File: config.mk
export PLATFORM = ihp-sg13g2
export DESIGN_NAME = relobi_demux
export DESIGN_NICKNAME = d
export VERILOG_FILES = /design/src/rtl/relobi_demux_pkg.sv /design/src/rtl/relobi_demux_lane.sv /design/src/rtl/relobi_demux.sv
export SDC_FILE = /design/constraint.sdc
export NUM_CORES = 1
export LEC_CHECK = 0
export BUFFER_PORTS_ARGS = -buffer_cell sg13g2_buf_2
export CORE_AREA = 20 20 203 206
export DETAILED_ROUTE_END_ITERATION = 10
export DIE_AREA = 0 0 223 226
export HOLD_SLACK_MARGIN = 0.02
export PLACE_DENSITY = 0.5
export SYNTH_ARGS = -nofsm -noshare
export SYNTH_HDL_FRONTEND = slang
export SYNTH_SLANG_ARGS = --single-unit
export TNS_END_PERCENT = 10
File: constraint.sdc
create_clock -name clk_i -period 2.7 [get_ports clk_i]
set_input_delay 0.135 -clock clk_i [delete_from_list [all_inputs] [get_ports clk_i]]
set_output_delay 0.135 -clock clk_i [all_outputs]
set_load 0.01 [all_outputs]
File: src/rtl/relobi_demux_pkg.sv
// Shared relobi request/response types and the TMR majority voter.
package relobi_demux_pkg;

    typedef struct packed {
        logic [31:0] addr;
        logic        we;
        logic [3:0]  be;
        logic [31:0] wdata;
        logic [6:0]  ecc;
    } obi_a_t;

    typedef struct packed {
        logic [31:0] rdata;
        logic        err;
        logic [6:0]  ecc;
    } obi_r_t;

    typedef struct packed {
        logic [2:0] req;
        logic [2:0] rready;
        obi_a_t     a;
    } obi_req_t;

    typedef struct packed {
        logic [2:0] gnt;
        logic [2:0] rvalid;
        obi_r_t     r;
    } obi_rsp_t;

    localparam int unsigned VoteWidth = 8;

    // Bitwise 2-of-3 majority; callers zero-extend narrower fields.
    function automatic logic [VoteWidth-1:0] vote3(input logic [VoteWidth-1:0] a,
                                                   input logic [VoteWidth-1:0] b,
                                                   input logic [VoteWidth-1:0] c);
        return (a & b) | (a & c) | (b & c);
    endfunction

endpackage

File: src/rtl/relobi_demux_lane.sv
// One lane of routing state: outstanding counter and port lock, advanced from the voted state.
module relobi_demux_lane #(
    parameter int unsigned NumMaxTrans = 2,
    parameter int unsigned SelWidth    = 2,
    parameter int unsigned CntWidth    = 2,
    parameter bit          UseRReady   = 1'b1
) (
    input  logic                clk_i,
    input  logic                rst_ni,
    input  logic [SelWidth-1:0] select,
    input  logic                req,
    input  logic                gnt,
    input  logic                rvalid,
    input  logic                rready,
    input  logic [CntWidth-1:0] cnt_voted,
    input  logic [SelWidth-1:0] sel_voted,
    output logic                stall,
    output logic [CntWidth-1:0] cnt_q,
    output logic [SelWidth-1:0] sel_q
);
    localparam logic [CntWidth-1:0] CntMax = CntWidth'(NumMaxTrans);

    logic busy;
    logic accept;
    logic retire;

    assign busy   = (cnt_voted != '0);
    assign stall  = (busy && (select != sel_voted)) || (cnt_voted == CntMax);
    assign accept = req & gnt & ~stall;
    // A response with nothing outstanding is ignored so the counter cannot underflow.
    assign retire = rvalid & (rready | ~UseRReady) & busy;

    always_ff @(posedge clk_i or negedge rst_ni) begin
        if (!rst_ni) begin
            cnt_q <= '0;
            sel_q <= '0;
        end else begin
            case ({accept, retire})
                2'b10:   cnt_q <= cnt_voted + 1'b1;
                2'b01:   cnt_q <= cnt_voted - 1'b1;
                default: cnt_q <= cnt_voted;
            endcase
            sel_q <= accept ? select : sel_voted;
        end
    end

endmodule

File: src/rtl/relobi_demux.sv
// Reliable OBI demultiplexer: one TMR-handshake subordinate port routed to NumMgrPorts managers.
module relobi_demux
    import relobi_demux_pkg::*;
#(
    parameter int unsigned NumMgrPorts = 4,
    parameter int unsigned NumMaxTrans = 2,
    parameter bit          UseRReady   = 1'b1,
    parameter int unsigned SelWidth    = $clog2(NumMgrPorts)
) (
    input  logic                          clk_i,
    input  logic                          rst_ni,
    input  obi_req_t                      sbr_port_req_i,
    output obi_rsp_t                      sbr_port_rsp_o,
    input  logic [2:0][SelWidth-1:0]      sbr_port_select_i,
    output obi_req_t [NumMgrPorts-1:0]    mgr_ports_req_o,
    input  obi_rsp_t [NumMgrPorts-1:0]    mgr_ports_rsp_i,
    output logic [1:0]                    fault_o
);
    localparam int unsigned CntWidth = $clog2(NumMaxTrans + 1);

    logic [CntWidth-1:0] cnt_q [3];
    logic [SelWidth-1:0] sel_q [3];
    logic [CntWidth-1:0] cnt_v;
    logic [SelWidth-1:0] sel_v;
    logic [2:0]          stall;
    logic [2:0]          gnt_sel;
    logic [2:0]          rvalid_sel;
    logic [2:0]          rvalid_any;
    logic                state_mismatch;

    assign cnt_v = CntWidth'(vote3(VoteWidth'(cnt_q[0]), VoteWidth'(cnt_q[1]), VoteWidth'(cnt_q[2])));
    assign sel_v = SelWidth'(vote3(VoteWidth'(sel_q[0]), VoteWidth'(sel_q[1]), VoteWidth'(sel_q[2])));

    for (genvar l = 0; l < 3; l++) begin : g_lane
        relobi_demux_lane #(
            .NumMaxTrans (NumMaxTrans),
            .SelWidth    (SelWidth),
            .CntWidth    (CntWidth),
            .UseRReady   (UseRReady)
        ) u_lane (
            .clk_i     (clk_i),
            .rst_ni    (rst_ni),
            .select    (sbr_port_select_i[l]),
            .req       (sbr_port_req_i.req[l]),
            .gnt       (gnt_sel[l]),
            .rvalid    (rvalid_sel[l]),
            .rready    (sbr_port_req_i.rready[l]),
            .cnt_voted (cnt_v),
            .sel_voted (sel_v),
            .stall     (stall[l]),
            .cnt_q     (cnt_q[l]),
            .sel_q     (sel_q[l])
        );
    end

    // Grant is taken from the port each lane requests; responses from the voted lock.
    always_comb begin
        gnt_sel    = '0;
        rvalid_sel = '0;
        rvalid_any = '0;
        for (int l = 0; l < 3; l++) begin
            if (32'(sbr_port_select_i[l]) < NumMgrPorts)
                gnt_sel[l] = mgr_ports_rsp_i[sbr_port_select_i[l]].gnt[l];
            if (32'(sel_v) < NumMgrPorts)
                rvalid_sel[l] = mgr_ports_rsp_i[sel_v].rvalid[l];
            for (int p = 0; p < NumMgrPorts; p++)
                rvalid_any[l] = rvalid_any[l] | mgr_ports_rsp_i[p].rvalid[l];
        end
    end

    always_comb begin
        for (int p = 0; p < NumMgrPorts; p++) begin
            mgr_ports_req_o[p].a = sbr_port_req_i.a;
            for (int l = 0; l < 3; l++) begin
                mgr_ports_req_o[p].req[l]    = sbr_port_req_i.req[l] & ~stall[l] &
                                               (32'(sbr_port_select_i[l]) == p);
                mgr_ports_req_o[p].rready[l] = sbr_port_req_i.rready[l] & (32'(sel_v) == p);
            end
        end
    end

    always_comb begin
        sbr_port_rsp_o.gnt    = gnt_sel & ~stall;
        sbr_port_rsp_o.rvalid = rvalid_sel & {3{cnt_v != '0}};
        sbr_port_rsp_o.r      = '0;
        if (32'(sel_v) < NumMgrPorts)
            sbr_port_rsp_o.r = mgr_ports_rsp_i[sel_v].r;
    end

    assign state_mismatch = (cnt_q[0] != cnt_q[1]) || (cnt_q[1] != cnt_q[2]) ||
                            (sel_q[0] != sel_q[1]) || (sel_q[1] != sel_q[2]);

    assign fault_o[0] = state_mismatch || ((cnt_v == '0) && (|rvalid_any));
    assign fault_o[1] = (|sbr_port_req_i.req) &&
                        ((sbr_port_select_i[0] != sbr_port_select_i[1]) ||
                         (sbr_port_select_i[1] != sbr_port_select_i[2]));

endmodule

==> results of run 1 <==
## cell families (layout without fill, tap and decap cells)
logic type	count (synthesis)	count (layout)	share of synthesized area
buffers and inverters	336	302	0.398
XOR/XNOR	9	9	0.0211
multiplexers	55	55	0.309
AO/OA/AOI/OAI	27	27	0.0404
flip-flops	12	12	0.0949
AND/OR/NAND/NOR	90	90	0.136
## flip-flops by register name, summed over array words and instances, names as in the netlist
signal,flops
g_lane.u_lane.cnt_q,6
g_lane.u_lane.sel_q,6
## cell type report
| type | count | area [sq um] |
|---|---|---|
| fill | 2407 | 26700 |
| multi-input combinational | 181 | 3140 |
| timing repair buffer | 290 | 2590 |
| sequential | 12 | 588 |
| clock buffer | 3 | 70.8 |
| inverter | 9 | 49.0 |
## worst max-delay path by stage
stage | to | from | cells after the start | slack (ns)
after CTS | sbr_port_rsp_o[2] | g_lane[2].u_lane.sel_q[1]$_DFF_PN0_ | 6 | 0.88
after global placement | sbr_port_rsp_o[2] | g_lane[2].u_lane.sel_q[1]$_DFF_PN0_ | 6 | 1.06
final | sbr_port_rsp_o[2] | g_lane[2].u_lane.sel_q[1]$_DFF_PN0_ | 6 | 0.94
after detailed placement | sbr_port_rsp_o[2] | g_lane[2].u_lane.sel_q[1]$_DFF_PN0_ | 6 | 1.02
after floorplan | g_lane[2].u_lane.sel_q[0]$_DFF_PN0_ | g_lane[0].u_lane.sel_q[1]$_DFF_PN0_ | 7 | 1.50
after global routing | sbr_port_rsp_o[14] | g_lane[0].u_lane.sel_q[1]$_DFF_PN0_ | 6 | 0.78
## worst max-delay path: cells and delay by family (launching register included)
family | cells | cell delay (ns)
AND/OR/NAND/NOR | 2 | 0.26
multiplexers | 1 | 0.31
flip-flops | 1 | 0.19
buffers and inverters | 3 | 0.73
## routing by layer
metal / wire (um) / part of all wire
Metal2: 11400 / 0.48
Metal3: 11100 / 0.47
Metal4: 1010 / 0.043
Metal5: 19 / 0.00081
## per-stage QoR
step | instance area (sq um) | worst slack [ns]
4_1_cts | 6440 | 0.881
3_3_place_gp | 6370 | 1.06
5_1_grt | 6440 | 0.781
6_report | 6440 | 0.937
3_5_place_dp | 6370 | 1.02
2_1_floorplan | 6190 | 1.50
## layout by cell type, fill, tap and decap left out, types with 10 or more instances in the layout
cell	Yosys	layout
buf_2	7	270
and2_1	19	19
mux4_1	46	46
nand2_1	10	10
o21ai_1	17	17
dfrbpq_1	12	12
nor2_1	16	16
buf_1	318	20
nor3_1	14	14
## where the power goes
group          total (uW)  switching (uW)  internal (uW)
Combinational         932             430            502
Clock                 120            36.4           81.7
Sequential            322            19.5            303
==> flow_summary.json, run 1 <==
{
  "port_buffers": 269,
  "synth_warnings": 1,
  "ff2ff_setup_slack_ns": 1.11,
  "yosysSeqAreaShare": 0.0949,
  "fin_nets": 771,
  "htreeDepth": 1,
  "use_metal2": 0.127,
  "max-slew-margin-rel": 0.865,
  "synth_area_leaders": "buf_1 (37%), mux4_1 (28%), dfrbpq_1 (9.5%), and2_1 (2.8%), mux2_1 (2.6%)",
  "setup_violations": 0,
  "status": "finished, final reports clean",
  "required_ns": 2.57,
  "cts_resized": 0,
  "start_util": 0.187,
  "synth_top_area_frac": 0.373,
  "end_kind": "primary output",
  "drcViolationCount": 0,
  "yosysMostFrequentCell": "buf_1",
  "ctsHoldBuffers": 0,
  "fin_cells": 495,
  "syn_avg_cell_area_sq_um": 11.7,
  "grt_pass1_vias": 3578,
  "worstPathArrival_ns": 1.63,
  "reg2reg_depth": 7,
  "maxSlewViolCount": 0,
  "cts_setup_buffers": 0,
  "drt-initial-drc-count": 126,
  "place_congestion": 0.657,
  "timing_hold_violations_final": 0,
  "drv_fanout": 0,
  "dp.final_hpwl_um": 21500,
  "ys_ff_latch": 12,
  "grt_max_degree": 9,
  "holdWs_ns": 0.224,
  "via_per_inst": 6.40,
  "antenna_cells": 0,
  "ys_types": 24,
  "ir_worst_vdd_mv": 1.00,
  "path_class": "flop to primary output",
  "path_cells": "nand2_1 -> nand2_1 -> buf_1 -> buf_1 -> mux4_1 -> buf_2",
  "fp-row-count": 48,
  "grt-busiest-layer": "Metal2",
  "use_metal3": 0.103,
  "die_w_um": 223,
  "r2r_end": "g_lane[2].u_lane.cnt_q[0]$_DFF_PN0_",
  "gr-usage-all-layers": 0.0595,
  "tap_cells": 0,
  "antenna_found_initial": 0,
  "power.density_nw_per_um2": 213,
  "numCtsBuffers": 3,
  "boundaryPins": 650,
  "clock_latency_ns": 0.12,
  "clock.fmax_mhz": 567,
  "wl_um": 23500,
  "cts.clk_slew.worst_paths_ns": 0.02,
  "period_share": 0.653,
  "cts.path.max_buffers": 2,
  "tightest_slew_ns": 0.338,
  "die_h_um": 226,
  "syn2layout_area_growth_pct": 3.98,
  "cts_tree": "done",
  "hold_class": "input pin to async pin",
  "grt_pass1_wl_um": 31800,
  "grtUsagemetal4": 0.0111,
  "finalCriticalPeriod_ns": 1.76,
  "synth_common_cells": "buf_1 (318), mux4_1 (46), and2_1 (19)",
  "clock_skew_ns": 0.000240,
  "clock-sinks": 12,
  "dp.cells": 492,
  "worstSetupStartpointType": "flop",
  "synth_cells": 529,
  "r2r_start": "g_lane[0].u_lane.sel_q[1]$_DFF_PN0_",
  "crit_fanout": 8,
  "die_area_sq_um": 50400,
  "num_vias": 3168,
  "netlist.top_cell.by_area": "buf_1",
  "syn_nets": 803,
  "fin_tns_setup_ns": 0,
  "final_antenna_net_count": 0,
  "fin_total_pwr_uw": 1370,
  "cts.root.buffer_cell": "buf_8",
  "post_route_cells_drive_above_1_share": 0.554,
  "critPathMaxStageDelay_ns": 0.35,
  "postLayoutCoreUtil": 0.195,
  "rsz0062_at_grt": "false",
  "cap_violations": 0,
  "p_leak_uw": 1.70,
  "wl_per_cell_um": 47.5,
  "slowest_stage": "buf_1",
  "syn_area_sq_um": 6190,
  "coreArea_sq_um": 33100,
  "dr.pass1.iters": 4,
  "synth_top_flop_cell": "dfrbpq_1",
  "overflow": 0
}
Power figures use the tool's default switching activity.
==> run 2, diff against run 1 <==
Clock period 2.7 ns to 1.8 ns, I/O delays scaled along.
==> flow_summary.json, run 2 (synthesized netlist as in run 1, its figures left out) <==
{
  "status": "finished, final reports clean",
  "fin_area_sq_um": 6500,
  "grt_max_degree": 9,
  "die_area_sq_um": 50400,
  "coreArea_sq_um": 33100,
  "crit_fanout": 8,
  "wl_metal4_um": 1130,
  "via_per_inst": 6.38,
  "boundaryPins": 650,
  "post_route_cells_drive_above_1_share": 0.559,
  "postPlaceCellArea_sq_um": 6430,
  "max-slew-margin-rel": 0.861,
  "overflow": 0,
  "power_frac_seq": 0.232,
  "rsz0062_at_grt": "false",
  "drv_fanout": 0,
  "dp.final_hpwl_um": 21600,
  "dr.pass1.iters": 4,
  "htreeDepth": 1,
  "numCtsBuffers": 3,
  "tightest_slew_ns": 0.349,
  "intPower_uw": 1350,
  "antenna_found_initial": 0,
  "route.layer.metal2.wl_um": 11500,
  "clock.fmax_mhz": 600,
  "drcViolationCount": 0,
  "seq_area_sq_um": 588,
  "layout_common_cells": "buf_2 (275), mux4_1 (46), buf_1 (20), and2_1 (19), o21ai_1 (17)",
  "worstSetupStartpointType": "flop",
  "start_util": 0.187,
  "hold_class": "input pin to async pin",
  "cts.path.max_buffers": 2,
  "place_ws_ns": 0.285,
  "period_share": 0.926,
  "drt-initial-drc-count": 142,
  "p_leak_uw": 1.69,
  "fillers": 2397,
  "die_h_um": 226,
  "clock_skew_ns": 0.00126,
  "antenna_cells": 0,
  "clock-sinks": 12,
  "maxSlewViolCount": 0,
  "setup_violations": 0,
  "die_w_um": 223,
  "reg_top3": "g_lane.u_lane.cnt_q: 6 flops, g_lane.u_lane.sel_q: 6 flops",
  "power.density_nw_per_um2": 322,
  "wl_um": 23900,
  "ctsHoldBuffers": 0,
  "finalCriticalPeriod_ns": 1.67,
  "gr-usage-all-layers": 0.0600,
  "p_sw_frac": 0.356,
  "ir_worst_vdd_mv": 4.54,
  "path_class": "flop to primary output",
  "final_antenna_net_count": 0,
  "cts_setup_buffers": 0,
  "required_ns": 1.71,
  "fin_ws_ns": 0.133,
  "cts.clk_slew.worst_paths_ns": 0.03,
  "syn2layout_area_growth_pct": 4.95,
  "metal3_length_um": 11200,
  "fin_nets": 777,
  "port_buffers": 269,
  "grt_pass1_wl_um": 32200,
  "timing_hold_violations_final": 0,
  "tap_cells": 0,
  "num_vias": 3195,
  "cap_violations": 0,
  "combPwrFrac": 0.680,
  "multi_input_area_sq_um": 3140,
  "wl_per_cell_um": 47.6,
  "fin_tns_setup_ns": 0,
  "end_kind": "primary output",
  "cts_tree": "done",
  "place_congestion": 0.655,
  "cts.root.buffer_cell": "buf_8",
  "pwr-share-clk": 0.088,
  "switching_power_uw": 744,
  "grt_pass1_vias": 3603,
  "fp-row-count": 48,
  "clock_latency_ns": 0.13,
  "worstPathArrival_ns": 1.58,
  "layout_commonest_cell": "buf_2",
  "cts_resized": 0
}
## run 2: cell types whose count changed in the layout (fill, tap and decap cells not counted)
cell   delta
buf_2     +5
buf_4     +1
## run 2: final cells by class
class / instances / area share
clock buffer: 3 / 0.0109
multi-input combinational: 181 / 0.483
timing repair buffer: 296 / 0.408
inverter: 9 / 0.00754
sequential: 12 / 0.0905
## run 2: final timing paths
kind	start	to	slack, ns	cells past startpoint
max	g_lane[0].u_lane.sel_q[1]$_DFF_PN0_	sbr_port_rsp_o[4]	0.13	8
min	rst_ni	g_lane[1].u_lane.sel_q[0]$_DFF_PN0_	0.17	1
max reg2reg	g_lane[2].u_lane.sel_q[0]$_DFF_PN0_	g_lane[2].u_lane.sel_q[1]$_DFF_PN0_	0.37	6
min reg2reg	g_lane[1].u_lane.cnt_q[0]$_DFF_PN0_	g_lane[2].u_lane.cnt_q[0]$_DFF_PN0_	0.59	4
max in group asynchronous	rst_ni	g_lane[1].u_lane.cnt_q[1]$_DFF_PN0_	1.34	2
min in group clk_i	sbr_port_req_i[30]	mgr_ports_req_o[112]	0.18	0
## run 2: through the flow
step                power [uW]  cells  utilization  hold slack [ns]
finish                    2090    501        0.196            0.171
global route              2220    501        0.196            0.172
CTS                       2110    501        0.196            0.169
detailed placement        1920    498        0.194            0.180
global placement          1920    498        0.194            0.180
floorplan                 1580    529            -            0.187
## run 2: critical path: stages (launching register included)
cell and delay, ns:
dfrbpq_1 0.19, o21ai_1 0.14, and2_1 0.16, buf_2 0.16, buf_4 0.16, buf_2 0.18
buf_1 0.19, mux4_1 0.18, buf_2 0.10
## run 2: layer usage
metal   global-route usage  part of all wire  vias up
Metal1                   -                 -     1486
Metal2               0.131              0.48     1562
Metal3               0.102              0.47      141
Metal4              0.0111             0.047        6
Metal5                   0           0.00017        -
## run 2: power by group through the flow
stage,Combinational (uW),Sequential [uW],Clock (uW)
2_1_floorplan,1100,480,0
3_3_place_gp,1430,485,0
3_5_place_dp,1430,487,0
4_1_cts,1440,484,187
5_1_grt,1530,489,198
6_report,1420,484,185
==> run 3, diff against run 2 <==
Settings changed: CORE_AREA 20 20 203 206 to 25 25 198 201, PLACE_DENSITY 0.5 to 0.55.
==> flow_summary.json, run 3 (synthesized netlist as in run 1, its figures left out) <==
{
  "status": "finished, final reports clean",
  "hold_class": "input pin to primary output",
  "place_congestion": 0.641,
  "p_sw_frac": 0.355,
  "dp.final_hpwl_um": 23000,
  "crit_fanout": 8,
  "timing_hold_violations_final": 0,
  "die_h_um": 226,
  "dp.cells": 498,
  "cts_tree": "done",
  "ir_worst_vdd_mv": 3.61,
  "power_frac_seq": 0.231,
  "required_ns": 1.71,
  "drcViolationCount": 0,
  "intPower_uw": 1340,
  "die_area_sq_um": 50400,
  "gr-usage-all-layers": 0.0631,
  "grt_pass1_vias": 3597,
  "num_vias": 3294,
  "end_kind": "primary output",
  "coreArea_sq_um": 30000,
  "fin_nets": 777,
  "wl_um": 25100,
  "combPwrFrac": 0.682,
  "grt_max_degree": 9,
  "overflow": 0,
  "cap_violations": 0,
  "grt_pass1_wl_um": 32900,
  "cts.clk_slew.worst_paths_ns": 0.02,
  "wl_per_cell_um": 50.2,
  "numCtsBuffers": 3,
  "worstPathArrival_ns": 1.57,
  "start_util": 0.207,
  "fp-row-count": 46,
  "clock.fmax_mhz": 603,
  "power.density_nw_per_um2": 322,
  "post_route_cells_drive_above_1_share": 0.557,
  "rsz0062_at_grt": "false",
  "tap_cells": 0,
  "max-slew-margin-rel": 0.878,
  "clock_latency_ns": 0.12,
  "setup_violations": 0,
  "drt-initial-drc-count": 212,
  "finalCriticalPeriod_ns": 1.66,
  "fin_tns_setup_ns": 0,
  "path_class": "flop to primary output",
  "final_antenna_net_count": 0,
  "cts.root.buffer_cell": "buf_8",
  "port_buffers": 269,
  "ctsHoldBuffers": 0,
  "boundaryPins": 650,
  "reg_top3": "g_lane.u_lane.cnt_q: 6 flops, g_lane.u_lane.sel_q: 6 flops",
  "htreeDepth": 1,
  "antenna_cells": 0,
  "maxSlewViolCount": 0,
  "cts.path.max_buffers": 2,
  "worstSetupStartpointType": "flop",
  "postPlaceCellArea_sq_um": 6420,
  "clock-sinks": 12,
  "p_leak_uw": 1.50,
  "antenna_found_initial": 0,
  "postLayoutCoreUtil": 0.217,
  "layout_common_cells": "buf_2 (275), mux4_1 (46), buf_1 (21), and2_1 (19), o21ai_1 (17)",
  "dr.pass1.iters": 5,
  "fin_cells": 501,
  "layout_commonest_cell": "buf_2",
  "fin_area_sq_um": 6490,
  "tightest_slew_ns": 0.307,
  "period_share": 0.921,
  "drv_fanout": 0,
  "die_w_um": 223,
  "pwr-share-clk": 0.086,
  "via_per_inst": 6.57,
  "fin_total_pwr_uw": 2090,
  "syn2layout_area_growth_pct": 4.83,
  "switching_power_uw": 742,
  "clock_skew_ns": 0.000393
}
==> run 3: cell type report <==
type / instances / area [sq um]
Sequential cell: 12 / 588
Clock buffer: 3 / 70.8
Timing Repair Buffer: 296 / 2650
Fill cell: 2157 / 23500
Multi-Input combinational cell: 181 / 3140
Inverter: 9 / 49.0
==> run 3: per-layer routing <==
layer,global-route usage,routed length [um],vias up
Metal5,0.00259,272,-
Metal4,0.0152,1500,10
Metal3,0.100,11100,208
Metal2,0.139,12300,1589
Metal1,-,-,1487
==> run 3: repair_timing <==
action | 4_1_cts | 5_1_grt
setup endpoints to repair | 0 | 3
endpoints found under the hold margin | 0 | 0
setup buffers | 0 | 0
gates resized for setup | 0 | 1
==> run 3: final timing paths <==
| check | start | to | slack (ns) | cells after the start |
|---|---|---|---|---|
| min in group asynchronous | rst_ni | g_lane[2].u_lane.sel_q[0]$_DFF_PN0_ | 0.19 | 1 |
| max in group asynchronous | rst_ni | g_lane[2].u_lane.cnt_q[1]$_DFF_PN0_ | 1.38 | 2 |
| worst min register to register | g_lane[1].u_lane.sel_q[0]$_DFF_PN0_ | g_lane[0].u_lane.sel_q[0]$_DFF_PN0_ | 0.57 | 4 |
| worst min-delay path | sbr_port_req_i[59] | mgr_ports_req_o[141] | 0.18 | 0 |
| worst max register to register | g_lane[0].u_lane.sel_q[1]$_DFF_PN0_ | g_lane[1].u_lane.cnt_q[0]$_DFF_PN0_ | 0.36 | 7 |
| worst max-delay path | g_lane[0].u_lane.sel_q[1]$_DFF_PN0_ | mgr_ports_req_o[241] | 0.14 | 8 |
==> run 3: power by group through the flow <==
stage	registers, uW	clock network [uW]	logic (uW)
after floorplan	480	0	1100
after global placement	486	0	1420
after detailed placement	485	0	1420
after CTS	482	183	1430
after global routing	489	191	1530
final	483	180	1420
==> run 3: critical path: stages (launching register included) <==
cell	delay [ns]
dfrbpq_1	0.18
o21ai_1	0.13
and2_1	0.20
buf_2	0.17
buf_2	0.19
buf_1	0.23
nor2_1	0.14
and2_1	0.12
buf_2	0.09
==> run 3: metrics by stage <==
stage / setup slack [ns] / hold WS [ns]
floorplan: 0.601 / 0.187
global placement: 0.269 / 0.180
detailed placement: 0.236 / 0.180
CTS: 0.0838 / 0.180
global route: 0.0541 / 0.180
finish: 0.143 / 0.180
